$ cat config.mk
export PLATFORM = ihp-sg13g2
export DESIGN_NAME = alu_ctrl_stage_flat
export DESIGN_NICKNAME = d
export VERILOG_FILES = /design/src/rtl/alu_ctrl_stage_if.sv /design/src/rtl/alu_ctrl_stage.sv /design/src/flat_wrapper.sv
export SDC_FILE = /design/constraint.sdc
export NUM_CORES = 1
export LEC_CHECK = 0
export BUFFER_PORTS_ARGS = -buffer_cell sg13g2_buf_2
export CAP_MARGIN = 20
export CORE_UTILIZATION = 50
export DETAILED_ROUTE_END_ITERATION = 7
export PLACE_DENSITY_LB_ADDON = 0.08
export SLEW_MARGIN = 10
export SYNTH_ARGS = -nofsm -noshare
export SYNTH_HDL_FRONTEND = slang
export SYNTH_SLANG_ARGS = --single-unit
export TNS_END_PERCENT = 1
$ cat constraint.sdc
create_clock -name clk -period 1.2 [get_ports clk]
set_clock_uncertainty 0.1 [all_clocks]
set_input_delay 0.06 -clock clk [delete_from_list [all_inputs] [get_ports clk]]
set_output_delay 0.06 -clock clk [all_outputs]
set_load 0.01 [all_outputs]
$ cat src/rtl/alu_ctrl_stage_if.sv
// alu_ctrl_stage_if -- handshake and decoded-field bundle for alu_ctrl_stage.
//
// Optional feature macro: ALU_CTRL_ILLEGAL_COUNT_EN (adds illegal_cnt).
//
// Signals:
//   in_valid / in_ready / instr / flush      instruction side (from ID)
//   out_valid / out_ready                    decoded side handshake (to EX)
//   alu_op, sa, use_imm, imm_ext, illegal    decoded fields
//   illegal_cnt                              saturating illegal-instruction count
// Modports:
//   slave  : the decode stage itself
//   master : the surrounding pipeline (ID producer + EX consumer)
interface alu_ctrl_stage_if #(
    parameter int WORD_WIDTH = 32
);
    logic                  in_valid;
    logic                  in_ready;
    logic [31:0]           instr;
    logic                  flush;
    logic                  out_valid;
    logic                  out_ready;
    logic [4:0]            alu_op;
    logic [4:0]            sa;
    logic                  use_imm;
    logic [WORD_WIDTH-1:0] imm_ext;
    logic                  illegal;
`ifdef ALU_CTRL_ILLEGAL_COUNT_EN
    logic [15:0]           illegal_cnt;
`endif

    modport slave (
        input  in_valid, instr, flush, out_ready,
        output in_ready, out_valid, alu_op, sa, use_imm, imm_ext, illegal
`ifdef ALU_CTRL_ILLEGAL_COUNT_EN
        , output illegal_cnt
`endif
    );

    modport master (
        output in_valid, instr, flush, out_ready,
        input  in_ready, out_valid, alu_op, sa, use_imm, imm_ext, illegal
`ifdef ALU_CTRL_ILLEGAL_COUNT_EN
        , input illegal_cnt
`endif
    );
endinterface

$ cat src/rtl/alu_ctrl_stage.sv
// alu_ctrl_stage -- single-entry registered MIPS ALU-control decode stage.
//
// Optional feature macro: ALU_CTRL_ILLEGAL_COUNT_EN
//   defined   -> 16-bit saturating count of accepted illegal instructions
//   undefined -> no counter, no illegal_cnt signal
//
// Ports:
//   clk    rising-edge clock
//   reset  asynchronous, active-high
//   bus    alu_ctrl_stage_if.slave (instruction in, decoded fields out)
module alu_ctrl_stage #(
    parameter int WORD_WIDTH = 32
) (
    input  logic            clk,
    input  logic            reset,
    alu_ctrl_stage_if.slave bus
);
    logic [5:0]            op;
    logic [5:0]            funct;
    logic [4:0]            dec_alu_op;
    logic                  dec_use_imm;
    logic                  dec_illegal;
    logic [WORD_WIDTH-1:0] dec_imm_ext;
    logic [WORD_WIDTH-1:0] imm_sext;
    logic [WORD_WIDTH-1:0] imm_zext;
    logic                  in_ready;
    logic                  accept;

    logic                  valid_q,   valid_d;
    logic [4:0]            alu_op_q,  alu_op_d;
    logic [4:0]            sa_q,      sa_d;
    logic                  use_imm_q, use_imm_d;
    logic [WORD_WIDTH-1:0] imm_ext_q, imm_ext_d;
    logic                  illegal_q, illegal_d;

    // Register fields rs/rt/rd are irrelevant to ALU control.
    logic unused_instr_bits;
    assign unused_instr_bits = ^bus.instr[25:11];

    assign op       = bus.instr[31:26];
    assign funct    = bus.instr[5:0];
    assign imm_sext = {{(WORD_WIDTH-16){bus.instr[15]}}, bus.instr[15:0]};
    assign imm_zext = {{(WORD_WIDTH-16){1'b0}}, bus.instr[15:0]};

    always_comb begin
        dec_alu_op  = 5'b11111;
        dec_use_imm = 1'b0;
        dec_illegal = 1'b0;
        dec_imm_ext = imm_sext;
        if (op == 6'b000000) begin
            dec_imm_ext = '0;
            case (funct)
                6'b100100: dec_alu_op = 5'b00000;
                6'b100101: dec_alu_op = 5'b00001;
                6'b100000: dec_alu_op = 5'b00010;
                6'b100110: dec_alu_op = 5'b00011;
                6'b000000: dec_alu_op = 5'b00100;
                6'b000010: dec_alu_op = 5'b00101;
                6'b100010: dec_alu_op = 5'b00110;
                6'b101010: dec_alu_op = 5'b00111;
                6'b000011: dec_alu_op = 5'b01000;
                6'b000110: dec_alu_op = 5'b01001;
                6'b000111: dec_alu_op = 5'b01010;
                6'b000100: dec_alu_op = 5'b01011;
                6'b100111: dec_alu_op = 5'b01100;
                6'b100001: dec_alu_op = 5'b01101;
                6'b100011: dec_alu_op = 5'b01110;
                6'b101011: dec_alu_op = 5'b01111;
                default:   dec_illegal = 1'b1;
            endcase
        end else begin
            dec_use_imm = 1'b1;
            case (op)
                6'b001000: dec_alu_op = 5'b10000;
                6'b001001: dec_alu_op = 5'b10001;
                6'b001100: begin dec_alu_op = 5'b10010; dec_imm_ext = imm_zext; end
                6'b001101: begin dec_alu_op = 5'b10011; dec_imm_ext = imm_zext; end
                6'b001110: begin dec_alu_op = 5'b10100; dec_imm_ext = imm_zext; end
                6'b001010: dec_alu_op = 5'b10101;
                6'b001011: dec_alu_op = 5'b10110;
                6'b001111: begin dec_alu_op = 5'b10111; dec_imm_ext = imm_zext; end
                6'b100011,
                6'b101011: dec_alu_op = 5'b00010;
                // Branches compare two registers, so B comes from the register file.
                6'b000100,
                6'b000101: begin dec_alu_op = 5'b00110; dec_use_imm = 1'b0; end
                default: begin
                    dec_use_imm = 1'b0;
                    dec_illegal = 1'b1;
                end
            endcase
        end
    end

    assign in_ready = !valid_q || bus.out_ready;
    assign accept   = bus.in_valid && in_ready && !bus.flush;

    always_comb begin
        valid_d   = valid_q;
        alu_op_d  = alu_op_q;
        sa_d      = sa_q;
        use_imm_d = use_imm_q;
        imm_ext_d = imm_ext_q;
        illegal_d = illegal_q;
        if (bus.flush) begin
            valid_d = 1'b0;
        end else if (accept) begin
            // Covers both an empty stage and pop-and-replace in one edge.
            valid_d   = 1'b1;
            alu_op_d  = dec_alu_op;
            sa_d      = bus.instr[10:6];
            use_imm_d = dec_use_imm;
            imm_ext_d = dec_imm_ext;
            illegal_d = dec_illegal;
        end else if (valid_q && bus.out_ready) begin
            valid_d = 1'b0;
        end
    end

    always_ff @(posedge clk or posedge reset) begin
        if (reset) begin
            valid_q   <= 1'b0;
            alu_op_q  <= '0;
            sa_q      <= '0;
            use_imm_q <= 1'b0;
            imm_ext_q <= '0;
            illegal_q <= 1'b0;
        end else begin
            valid_q   <= valid_d;
            alu_op_q  <= alu_op_d;
            sa_q      <= sa_d;
            use_imm_q <= use_imm_d;
            imm_ext_q <= imm_ext_d;
            illegal_q <= illegal_d;
        end
    end

    assign bus.in_ready  = in_ready;
    assign bus.out_valid = valid_q;
    assign bus.alu_op    = alu_op_q;
    assign bus.sa        = sa_q;
    assign bus.use_imm   = use_imm_q;
    assign bus.imm_ext   = imm_ext_q;
    assign bus.illegal   = illegal_q;

`ifdef ALU_CTRL_ILLEGAL_COUNT_EN
    logic [15:0] illegal_cnt_q, illegal_cnt_d;

    always_comb begin
        illegal_cnt_d = illegal_cnt_q;
        if (accept && dec_illegal && (illegal_cnt_q != 16'hFFFF)) begin
            illegal_cnt_d = illegal_cnt_q + 16'd1;
        end
    end

    always_ff @(posedge clk or posedge reset) begin
        if (reset) begin
            illegal_cnt_q <= '0;
        end else begin
            illegal_cnt_q <= illegal_cnt_d;
        end
    end

    assign bus.illegal_cnt = illegal_cnt_q;
`endif
endmodule

$ cat src/flat_wrapper.sv
// flat-port wrapper written by rule: the top's interface ports become plain ports
module alu_ctrl_stage_flat 
#(
    parameter int WORD_WIDTH = 32
)
  (clk, reset, bus_in_valid, bus_instr, bus_flush, bus_out_ready, bus_in_ready, bus_out_valid, bus_alu_op, bus_sa, bus_use_imm, bus_imm_ext, bus_illegal);
  alu_ctrl_stage_if #(.WORD_WIDTH(WORD_WIDTH)) bus_i ();
  input  logic clk;
  input  logic reset;
  input wire logic [$bits(bus_i.in_valid)-1:0] bus_in_valid;
  input wire logic [$bits(bus_i.instr)-1:0] bus_instr;
  input wire logic [$bits(bus_i.flush)-1:0] bus_flush;
  input wire logic [$bits(bus_i.out_ready)-1:0] bus_out_ready;
  output wire logic [$bits(bus_i.in_ready)-1:0] bus_in_ready;
  output wire logic [$bits(bus_i.out_valid)-1:0] bus_out_valid;
  output wire logic [$bits(bus_i.alu_op)-1:0] bus_alu_op;
  output wire logic [$bits(bus_i.sa)-1:0] bus_sa;
  output wire logic [$bits(bus_i.use_imm)-1:0] bus_use_imm;
  output wire logic [$bits(bus_i.imm_ext)-1:0] bus_imm_ext;
  output wire logic [$bits(bus_i.illegal)-1:0] bus_illegal;
  assign bus_i.in_valid = bus_in_valid;
  assign bus_i.instr = bus_instr;
  assign bus_i.flush = bus_flush;
  assign bus_i.out_ready = bus_out_ready;
  assign bus_in_ready = bus_i.in_ready;
  assign bus_out_valid = bus_i.out_valid;
  assign bus_alu_op = bus_i.alu_op;
  assign bus_sa = bus_i.sa;
  assign bus_use_imm = bus_i.use_imm;
  assign bus_imm_ext = bus_i.imm_ext;
  assign bus_illegal = bus_i.illegal;
  alu_ctrl_stage #(.WORD_WIDTH(WORD_WIDTH)) u_core (.clk(clk), .reset(reset), .bus(bus_i));
endmodule
* Word-level counts from Yosys, hierarchy flattened *
Cells that the tools add are included.

storage, ports and cells
  bits in registers = 45
  bits of input ports = 37
  output and inout port bits = 46
  logic and storage cells = 63

operators by class
  equal/unequal tests = 27
  muxes and demuxes = 13
  bitwise gates (word level) = 1
  reduce and logical (&&, ||, !) cells = 16

operators with widths
  kind                                                                    number
  5-bit case mux with 16 select lines                                     1
  6-bit equality test (second input constant)                             12
  32-bit 2-to-1 mux                                                       2
  5-bit case mux with 10 select lines                                     1
  6-bit by 4-bit equality test with 1-bit output (second input constant)  8
  6-bit by 3-bit equality test with 1-bit output (second input constant)  5
  16-bit OR reduction                                                     1
  6-bit by 2-bit equality test with 1-bit output (second input constant)  2
  6-bit logical NOT                                                       2
  12-bit OR reduction                                                     1
  10-bit OR reduction                                                     1
  1-bit 2-to-1 mux                                                        8
  5-bit 2-to-1 mux                                                        1
  2-bit OR reduction                                                      2
  4-bit OR reduction                                                      1
  1-bit logical AND                                                       3
  3-bit nonzero test                                                      1
  1-bit logical NOT                                                       2
  2-bit AND reduction                                                     1
  1-bit logical OR                                                        1
  1-bit NOT                                                               1

* Longest topological paths before layout *
Gate-level depths: netlist of run 1.

  depth after elaboration = 6
  depth in mapped cells = 7
  gate-level depth less buffers = 6

* Worst setup path before layout of run 1 *
No wires, ideal clock.

  path kind = reg2reg
  from = reg u_core.valid_q, in the netlist u_core.bus.out_valid
  to = reg u_core.alu_op_q[4], in the netlist u_core.bus.alu_op[4]
  library setup time = 0.125 ns
  arrival = 0.691 ns
  data required time = 0.975 ns
  setup slack = 0.284 ns
  stages on the path, launching flop included = 7
  period minus slack after synthesis = 0.916 ns
  cells stage by stage = dfrbpq_1 nand2b_2 nand3b_1 buf_2 buf_8 nor4_1 a21oi_1

between the ends
  longest elaborated chain between the ends = 5

RTL lines
  item                            RTL line               RTL
  from (decl)                     alu_ctrl_stage.sv:29   logic valid_q, valid_d;
  from (signal assigned)          alu_ctrl_stage.sv:129  valid_q <= valid_d;
  1-bit logical NOT               alu_ctrl_stage.sv:95   assign in_ready = !valid_q || bus.out_ready;
  1-bit logical OR                alu_ctrl_stage.sv:95
  named net bus_in_ready          flat_wrapper.sv:14     output wire logic [$bits(bus_i.in_ready)-1:0] bus_in_ready;
  1-bit logical AND (2 in a row)  alu_ctrl_stage.sv:96   assign accept = bus.in_valid && in_ready && !bus.flush;
  2-bit AND reduction (no line)   -
  to (signal assigned)            alu_ctrl_stage.sv:130  alu_op_q <= alu_op_d;
  to (decl)                       alu_ctrl_stage.sv:30   logic [4:0] alu_op_q, alu_op_d;

The timed path passes the listed nets, and every way through them passes these cells.
A chain may end at the register's enable or synchronous reset.

* Worst setup path after layout of run 1 *
  from = in bus_flush
  to = reg u_core.imm_ext_q[2], in the netlist u_core.bus.imm_ext[2]

between the ends
  longest elaborated chain between the ends = 3
  elaborated cells between the ends (all ways) = 4

RTL lines
  item                               RTL line               RTL
  from (decl)                        flat_wrapper.sv:12     input wire logic [$bits(bus_i.flush)-1:0] bus_flush;
  1-bit logical NOT                  alu_ctrl_stage.sv:96
  1-bit logical AND                  alu_ctrl_stage.sv:96
  2-bit AND reduction (no line) (*)  -
  to (signal assigned)               alu_ctrl_stage.sv:133  imm_ext_q <= imm_ext_d;
  to (decl)                          alu_ctrl_stage.sv:33   logic [WORD_WIDTH-1:0] imm_ext_q, imm_ext_d;

Mark *: on every way between the ends. The rest lies on a longest branch, timed or not.

==> impl_results.md, run 1 <==
- Most frequent cell after synthesis: nand2_1
- Vias per Instance: 5.35
- GR Util Metal2: 17.9%
- Post-synthesis cell type count: 31
- R2R depth: 7
- Share of cells above drive strength 1: 32.9%
- Power Density: 621 mW/mm^2
- Placed Area: 0.00378 mm^2
- Tcrit/Tclk final: 94.6%
- Sink Count: 30
- Pin count of the biggest net entering global routing: 9
- Hold endpoint: u_core.bus.alu_op[4]
- R2R Path Start: u_core.bus.out_valid
- CTS root buf: buf_4
- CP Class: in -> reg
- Wire per inst: 22.2 um
- IO Port Bufs: 72
- Tightest Hold Check Type: in -> reg
- Router iterations before antenna repair: 4
- Metal4 usage: 0%
- Fin. Hold Viols: 0
- R2R Setup Slk: 0.15 ns
- I/O pins: 83
- Synth area leader: dfrbpq_1
- CTS tree: done
- Relative slew margins: 90.3%
- Syn Inst Count: 211
- Max-Cap Viols: 0
- Initial antenna violation count: 0
- CP max stage delay: 0.37 ns
- Core Area: 0.00606 mm^2
- Reg clk slew, reported paths: 0.04 ns
- Hold_sp: bus_instr[30]
- Die area: 0.0134 mm^2
- RSZ-0062 raised after global routing: no
- CP max-delay cell: dlygate4sd3_1
- Yosys top cell area share: 45.2%
- Max-fanout violation count: 0
- Post-Syn Area: 0.00325 mm^2
- CP Launch Type: input pin
- Total Wirelength: 6830 um
- Data arrival, critical path: 1.13 ns
- Initial core utilization: 53.6%
- Die Wd: 116 um
- Metal3 global-route usage: 10.9%
- Final setup TNS: 0 ns
- CP Capture Type: register
- Clock tree buffer depth: 2
- First-pass GRT wire length: 10500 um
- FF-to-FF End: u_core.bus.imm_ext[2]
- Worst-Margin Slew: 0.243 ns
- Die Y: 116 um
- Syn Nets: 248
- Via count: 1643
- Latest clock arrival within the worst-skew pair: 0.21 ns
- DRT iter0 DRCs: 83
- Min Tclk post-route: 1.14 ns
- ANT cells: 0
- Most common cell on crit path: buf_2
- Hold path cells: 3
- Worst vdd ir: 5120 uV
- H-tree depth: 3
- Vias in the first global route: 1672
- Grt total ovfl: 0
- Status: finished, final reports clean
- Post-synth top flop: dfrbpq_1
- Nets: 344
- Area delta synth->final: 27.5%
- Most used routing layer: Metal2
- Final max-slew violation count: 0
- CP required: 1.19 ns
- Setup violators final: 0
- Residual DRC count: 0
- GRT Overall Usage: 6.96%
- Static Leak: 145 nW
- GP Congestion: 0.516
- Top cells by count, synth: 37 x nand2_1, 30 x dfrbpq_1, 25 x o21ai_1
- Rows: 20
- TritonCTS Buffers: 9
- Largest cells by area after synthesis: dfrbpq_1 45%, nand2_1 8.3%, o21ai_1 7.0%
- FMAX: 0.880 GHz
- Synth warn: 1
- Antenna-violating nets left: 0
- Tap Cells: 0
- DP HPWL: 5270 um
- Setup Buffers After CTS: 0
- Seq/Total Area, Yosys: 45.2%
- Crit path max fanout: 8
- CP cell instances: dlygate4sd3_1 -> buf_2 -> nand3b_1 -> buf_2 -> buf_2 -> buf_1 -> nand2_1 -> o21ai_1
- Syn Area/Cell: 15.4 um^2
- Yosys reg bits: 30
- Fin area: 0.00414 mm^2
==> metal layers <==
| metal | vias up | wire length (um) | share of wire, % |
|---|---|---|---|
| Metal1 | 906 | - | - |
| Metal2 | 713 | 3800 | 56 |
| Metal3 | 24 | 2920 | 43 |
| Metal4 | 0 | 102 | 1.5 |
| Metal5 | - | 0 | 0 |
==> kinds of logic after synthesis <==
logic type | count (synthesis) | share of synthesized area (%)
simple gates | 81 | 22.6
buf+inv | 43 | 13.0
xor+xnor | 1 | 0.447
mux | 7 | 3.91
compound gates | 49 | 14.8
flops | 30 | 45.2
==> timing repair <==
| action | 4_1_cts | 5_1_grt |
|---|---|---|
| hold endpoints to repair | 17 | 0 |
| hold buffers | 13 | 0 |
| gates resized for setup | 0 | 2 |
| setup endpoints to repair | 0 | 3 |
==> layout make-up <==
type / count / area, um^2
fill: 323 / 1920
sequential: 30 / 1470
multi-input combinational: 138 / 1370
timing repair buffer: 113 / 1080
clock buffer: 9 / 131
inverter: 15 / 85.3
clock inverter: 2 / 10.9
==> registers in the layout (all words and copies together) (netlist names) <==
| name | cells |
|---|---|
| u_core.bus.out_valid | 1 |
| u_core.bus.imm_ext | 17 |
| u_core.bus.alu_op | 5 |
| u_core.bus.sa | 5 |
| u_core.bus.illegal | 1 |
| u_core.bus.use_imm | 1 |
==> power breakdown <==
group,switching (mW),internal (mW),total [mW]
combinational,0.262,0.251,0.513
sequential,0.0439,1.50,1.54
clock,0.238,0.279,0.516
total,0.543,2.03,2.57
==> critical path: cells and delay by family <==
| family | cells | cell delay, ns |
|---|---|---|
| compound gates | 1 | 0.04 |
| simple gates | 2 | 0.20 |
| buf+inv | 5 | 0.83 |
==> layout by cell type (no fill, tap or decap), types with 3 or more instances in the layout <==
master          n
nand3b_1        3
a21oi_1        13
dfrbpq_1       30
a22oi_1         5
nor4_2          3
buf_4           9
nor3_1          6
inv_1          15
nand2_1        37
nor2b_1         6
nor2_1          7
mux2_1          7
o21ai_1        25
dlygate4sd3_1  13
buf_2          77
buf_1          23
nor3_2          3
nand2b_1        5
==> metrics by stage <==
stage | utilization, % | worst slack, ns | power, mW | hold slack [ns] | std cells
after floorplan | - | 0.284 | 1.82 | 0.0127 | 211
after global placement | 62.3 | 0.152 | 2.04 | 0.0771 | 283
after detailed placement | 62.3 | 0.140 | 2.04 | 0.0780 | 283
after CTS | 68.2 | 0.0662 | 2.58 | 0.00200 | 307
after global routing | 68.4 | 0.00235 | 2.68 | 0.00177 | 307
final | 68.4 | 0.0642 | 2.57 | 0.000414 | 307
==> how the worst max path moves through the flow <==
stage                               startpoint                      to  slack (ns)  cells past startpoint
after floorplan           u_core.bus.out_valid    u_core.bus.alu_op[4]        0.28                      6
after global placement    u_core.bus.out_valid   u_core.bus.imm_ext[2]        0.15                      7
after detailed placement  u_core.bus.out_valid  u_core.bus.imm_ext[15]        0.14                      7
after CTS                            bus_flush  u_core.bus.imm_ext[15]        0.07                      8
after global routing              bus_instr[4]    u_core.bus.alu_op[0]       0.002                      8
final                                bus_flush   u_core.bus.imm_ext[2]        0.06                      8
(Power assumes the default switching activity.)
==> inputs of run 2 (changes only) <==
--- a/config.mk
+++ b/config.mk
@@ -5,9 +5,10 @@
 export SDC_FILE = /design/constraint.sdc
 export NUM_CORES = 1
 export LEC_CHECK = 0
+export ABC_AREA = 1
 export BUFFER_PORTS_ARGS = -buffer_cell sg13g2_buf_2
 export CAP_MARGIN = 20
-export CORE_UTILIZATION = 50
+export CORE_UTILIZATION = 49
 export DETAILED_ROUTE_END_ITERATION = 7
 export PLACE_DENSITY_LB_ADDON = 0.08
 export SLEW_MARGIN = 10
==> run 2 against run 1 <==
  * Non-clock buffer count shrank 7
  * Hold slack improved by 0.013 ns
  * Sequential share of layout area up 0.81 points
  * Routed wire length decreased by 3.4%
  * Synthesized cell count is 2.8% higher
  * Global-route usage grew 0.27 points
  * Worst setup slack better by 0.0039 ns
  * Synthesized area decreased by 6.5%
  * Sequential power hardly changed
  * Die area down 3.2%
  * Register-to-register slack worse by 0.04 ns
  * Cell area decreased by 2.2%
  * Highest routed layer unchanged
==> impl_results.md, run 2 <==
- Crit path max fanout: 6
- Area delta synth->final: 33.3%
- Metal2 WL: 3780 um
- FMAX: 0.883 GHz
- ANT cells: 0
- Syn Inst Count: 217
- CP max stage delay: 0.36 ns
- Tap Cells: 0
- Setup violators final: 0
- Post-synth top flop: dfrbpq_1
- Most frequent cell after synthesis: inv_1
- GRT Overall Usage: 7.23%
- CP Launch Type: input pin
- Grt total ovfl: 0
- Hold_sp: bus_instr[3]
- Yosys top cell area share: 48.4%
- FF-to-FF End: u_core.bus.imm_ext[30]
- Post-synthesis cell type count: 22
- Residual DRC count: 0
- R2R Path Start: u_core.bus.out_valid
- Routed wl Metal3: 2770 um
- R2R Setup Slk: 0.11 ns
- Vias per Instance: 5.08
- Syn Area/Cell: 14.0 um^2
- Share of cells above drive strength 1: 32.5%
- Post-Syn Area: 0.00304 mm^2
- Syn Nets: 254
- Fin. Hold Viols: 0
- Metal4 wire length: 49 um
- Finished Layout Cells: 314
- Static Leak: 140 nW
- Max-fanout violation count: 0
- CP Buf/Inv Count: 3
- Top cells by count, synth: 33 x inv_1, 32 x nand2_1, 30 x dfrbpq_1
- I/O pins: 83
- Max reg flops: 17
- DRT iter0 DRCs: 52
- First-pass GRT wire length: 10200 um
- Most frequent cells in the layout: 73 x buf_2, 35 x inv_1, 30 x nand2_1, 30 x dfrbpq_1, 20 x o21ai_1
- Hold endpoint: u_core.bus.imm_ext[3]
- Power Density: 620 mW/mm^2
- RSZ-0062 raised after global routing: yes
- Core Area: 0.00591 mm^2
- Die Wd: 114 um
- R2R depth: 6
- CP required: 1.19 ns
- Largest cells by area after synthesis: dfrbpq_1 48%, nand2_1 7.6%, o21ai_1 6.0%
- Placed Area: 0.00367 mm^2
- CTS root buf: buf_4
- Fin area: 0.00405 mm^2
- Via count: 1595
- IO Port Bufs: 72
- Seq/Total Area, Yosys: 48.4%
- Worst vdd ir: 4330 uV
- Reg clk slew, reported paths: 0.04 ns
- Fillers: 314
- # placed instances: 290
- Pre-CTS WS: 0.109 ns
- Initial core utilization: 51.4%
- Vias in the first global route: 1660
- Die Y: 114 um
- Worst-Margin Slew: 0.222 ns
- Wire per inst: 21.0 um
- Sink Count: 30
- Antenna-violating nets left: 0
- CP cell instances: dlygate4sd3_1 -> buf_2 -> nor3_2 -> buf_4 -> nand3_1 -> a21oi_1 -> a21o_1
- Initial antenna violation count: 0
- CP Capture Type: register
- Die area: 0.0129 mm^2
- GP Congestion: 0.486
- Final max-slew violation count: 0
- Status: finished, final reports clean
- Router iterations before antenna repair: 4
- Pin count of the biggest net entering global routing: 9
- Nets: 351
- CP max-delay cell: dlygate4sd3_1
- Tcrit/Tclk final: 94.3%
- H-tree depth: 3
- TritonCTS Buffers: 9
- Final Worst Setup Slack: 0.0681 ns
- Data arrival, critical path: 1.13 ns
- Commonest non-fill, non-tap cell in the layout: buf_2
- Max-Cap Viols: 0
- Relative slew margins: 91.2%
- Total Wirelength: 6600 um
- Yosys reg bits: 30
- CP Class: in -> reg
- CTS tree: done
- Synth warn: 1
- Clock tree buffer depth: 2
- Hold path cells: 4
- DP HPWL: 5090 um
- Setup Buffers After CTS: 0
- Family with the most delay on the worst path: buffers and inverters
- Synth area leader: dfrbpq_1
- Final setup TNS: 0 ns
- Latest clock arrival within the worst-skew pair: 0.21 ns
- Rows: 20
- Tightest Hold Check Type: in -> reg
- Min Tclk post-route: 1.13 ns
[run 2: stage by stage]
stage	hold slack [ns]	util (%)	power, mW
floorplan	0.0127	-	1.77
global placement	0.0918	62.1	1.98
detailed placement	0.0961	62.1	1.99
CTS	0.00176	68.0	2.52
global route	0.0113	68.5	2.62
finish	0.0134	68.5	2.51
[run 2: final cells by class]
type	instances	area, um^2	share of cell area (%)
multi-input cells	132	1210	29.9
clock buffers	9	131	3.22
flip-flops and latches	30	1470	36.3
repair buffers	106	1030	25.3
clock inverters	2	10.9	0.269
inverters	35	201	4.97
[run 2: tightest hold or removal path, cell delays in order]
cell and delay, ns:
buf_2 0.08, inv_1 0.04, nor3_2 0.04, a21o_1 0.07
[run 2: kinds of logic (layout without fill, tap and decap cells)]
kind of cell | Yosys count | after routing | share of synthesized area, %
compound gates | 40 | 40 | 12.8
buf+inv | 55 | 152 | 12.4
flops | 30 | 30 | 48.4
simple gates | 92 | 92 | 26.4
[run 2: power by group]
part	internal [mW]	switching, mW
combinational	0.222	0.238
sequential	1.50	0.0427
clock	0.278	0.229
[run 2: per-layer routing]
| layer | vias to the layer above | global-route usage [%] | share of wire [%] |
|---|---|---|---|
| Metal4 | 0 | 0 | 0.74 |
| Metal3 | 12 | 10.7 | 42 |
| Metal1 | 898 | - | - |
| Metal2 | 685 | 19.2 | 57 |
| Metal5 | - | 0 | 0 |
[run 2: worst max-delay path by stage]
stage	startpoint	to	slack [ns]	cells past startpoint
floorplan	u_core.bus.out_valid	u_core.bus.imm_ext[3]	0.18	6
global placement	u_core.bus.out_valid	u_core.bus.imm_ext[30]	0.12	6
detailed placement	u_core.bus.out_valid	u_core.bus.imm_ext[14]	0.11	6
CTS	bus_instr[5]	u_core.bus.alu_op[0]	0.01	10
global route	bus_flush	u_core.bus.imm_ext[30]	-0.0002	7
finish	bus_flush	u_core.bus.imm_ext[30]	0.07	7
[run 2: timing repair]
action,in CTS,in global routing
hold buffers,13,0
setup endpoints to repair,0,10
hold endpoints to repair,18,0
gates resized for setup,0,8
==> inputs of run 3 (changes only) <==
--- a/config.mk
+++ b/config.mk
@@ -10,6 +10,7 @@
 export CAP_MARGIN = 20
 export CORE_UTILIZATION = 49
 export DETAILED_ROUTE_END_ITERATION = 7
+export GPL_TIMING_DRIVEN = 0
 export PLACE_DENSITY_LB_ADDON = 0.08
 export SLEW_MARGIN = 10
 export SYNTH_ARGS = -nofsm -noshare
==> run 3 against run 2 <==
  * Die area unchanged
  * Count of clock-buffer cells in the layout did not move
  * Sequential share of layout area fell by 1.2 points
  * Utilization increased by 2.3 points
  * Flip-flop and latch count did not move
  * Cell area up 3.3%
  * Non-clock buffer count increased by 12
  * Hold slack gained 0.013 ns
  * Worst setup slack about the same
  * Combinational power grew 10%
==> impl_results.md, run 3 (synthesis gave the netlist of run 2 again) <==
- Final max-slew violation count: 0
- Grt total ovfl: 0
- GRT Overall Usage: 7.80%
- Commonest non-fill, non-tap cell in the layout: buf_2
- FMAX: 0.883 GHz
- Status: finished, final reports clean
- Tcrit/Tclk final: 94.4%
- Nets: 363
- H-tree depth: 3
- RSZ-0062 raised after global routing: yes
- Worst vdd ir: 3700 uV
- Latest clock arrival within the worst-skew pair: 0.21 ns
- Worst-Margin Slew: 0.240 ns
- Most frequent cells in the layout: 78 x buf_2, 35 x inv_1, 30 x nand2_1, 30 x dfrbpq_1, 24 x buf_1
- TritonCTS Buffers: 9
- Max reg flops: 17
- Wire per inst: 21.8 um
- CTS tree: done
- Metal2 WL: 3990 um
- Fillers: 299
- Finished Layout Cells: 326
- CP Launch Type: register
- GP Congestion: 0.486
- Total Wirelength: 7100 um
- First-pass GRT wire length: 11100 um
- Residual DRC count: 0
- Sink Count: 30
- Max-Cap Viols: 0
- CTS root buf: buf_4
- Area delta synth->final: 37.7%
- Die Wd: 114 um
- Die Y: 114 um
- CP Capture Type: register
- Die area: 0.0129 mm^2
- Data arrival, critical path: 1.11 ns
- CP required: 1.17 ns
- IO Port Bufs: 72
- Reg clk slew, reported paths: 0.04 ns
- Final core utilization: 70.8%
- I/O pins: 83
- Tap Cells: 0
- DRT iter0 DRCs: 47
- Share of cells above drive strength 1: 33.7%
- Core Area: 0.00591 mm^2
- Relative slew margins: 90.4%
- Setup Buffers After CTS: 0
- Initial core utilization: 51.4%
- Static Leak: 137 nW
- Metal4 wire length: 138 um
- Crit path max fanout: 8
- DP HPWL: 5570 um
- # placed instances: 302
- Via count: 1696
- Vias in the first global route: 1775
- Tightest Hold Check Type: in -> reg
- Max-fanout violation count: 0
- Router iterations before antenna repair: 4
- Vias per Instance: 5.20
- Min Tclk post-route: 1.13 ns
- Rows: 20
- Fin. Hold Viols: 0
- Clock tree buffer depth: 2
- Pin count of the biggest net entering global routing: 9
- Antenna-violating nets left: 0
- CP Class: reg -> reg
- Setup violators final: 0
- Routed wl Metal3: 2970 um
- Initial antenna violation count: 0
- ANT cells: 0
- Power Density: 611 mW/mm^2
==> run 3: final cells by class <==
| class | instances | area (um^2) | share of cell area [%] |
|---|---|---|---|
| Multi-Input combinational cell | 132 | 1220 | 29.1 |
| Timing Repair Buffer | 98 | 982 | 23.5 |
| Clock inverter | 2 | 10.9 | 0.260 |
| Sequential cell | 30 | 1470 | 35.1 |
| Clock buffer | 9 | 131 | 3.12 |
| Inverter | 35 | 201 | 4.81 |
| Buffer | 20 | 174 | 4.16 |
==> run 3: final timing paths <==
check / endpoint / from / depth (start not counted) / slack [ns]
setup / recovery: u_core.bus.imm_ext[6] / u_core.bus.out_valid / 7 / 0.07
hold / removal: u_core.bus.imm_ext[3] / bus_instr[3] / 4 / 0.03
setup reg to reg: u_core.bus.imm_ext[6] / u_core.bus.out_valid / 7 / 0.07
hold reg to reg: u_core.bus.imm_ext[9] / u_core.bus.imm_ext[9] / 2 / 0.19
max in group asynchronous: u_core.bus.alu_op[3] / reset / 4 / 0.60
min in group asynchronous: u_core.bus.sa[4] / reset / 3 / 0.09
==> run 3: through the flow <==
stage | cell area (um^2) | power, mW | hold WS, ns | setup WS (ns) | TNS (ns)
2_1_floorplan | 3040 | 1.77 | 0.0127 | 0.179 | 0
3_3_place_gp | 3690 | 2.00 | 0.0904 | 0.00331 | 0
3_5_place_dp | 3790 | 2.03 | 0.0933 | -0.107 | -1.07
4_1_cts | 4150 | 2.56 | 0.0000499 | 0.00164 | 0
5_1_grt | 4190 | 2.66 | 0.0263 | -0.0141 | -0.0141
6_report | 4190 | 2.56 | 0.0261 | 0.0677 | 0
==> run 3: report_power, final <==
group / switching (mW) / internal (mW) / total, mW
combinational: 0.256 / 0.250 / 0.506
clock: 0.229 / 0.278 / 0.508
sequential: 0.0426 / 1.50 / 1.54
==> run 3: layer usage <==
metal | global-route usage (%) | vias up | share of wire [%]
Metal1 | - | 921 | -
Metal2 | 20.3 | 752 | 56
Metal3 | 11.6 | 21 | 42
Metal4 | 0.300 | 2 | 1.9
Metal5 | 0 | - | 0.042
==> run 3: repair_timing <==
action                                  4_1_cts  5_1_grt
gates resized for setup                       3        9
endpoints found under the setup margin       18       16
hold endpoints to repair                     17        0
hold buffers                                 13        0
==> run 3: critical path, cell delays in order (launching register included) <==
cell	delay (ns)
dfrbpq_1	0.17
nor2b_1	0.09
nor3_2	0.12
buf_8	0.12
buf_8	0.07
buf_2	0.12
nand2_1	0.10
o21ai_1	0.10
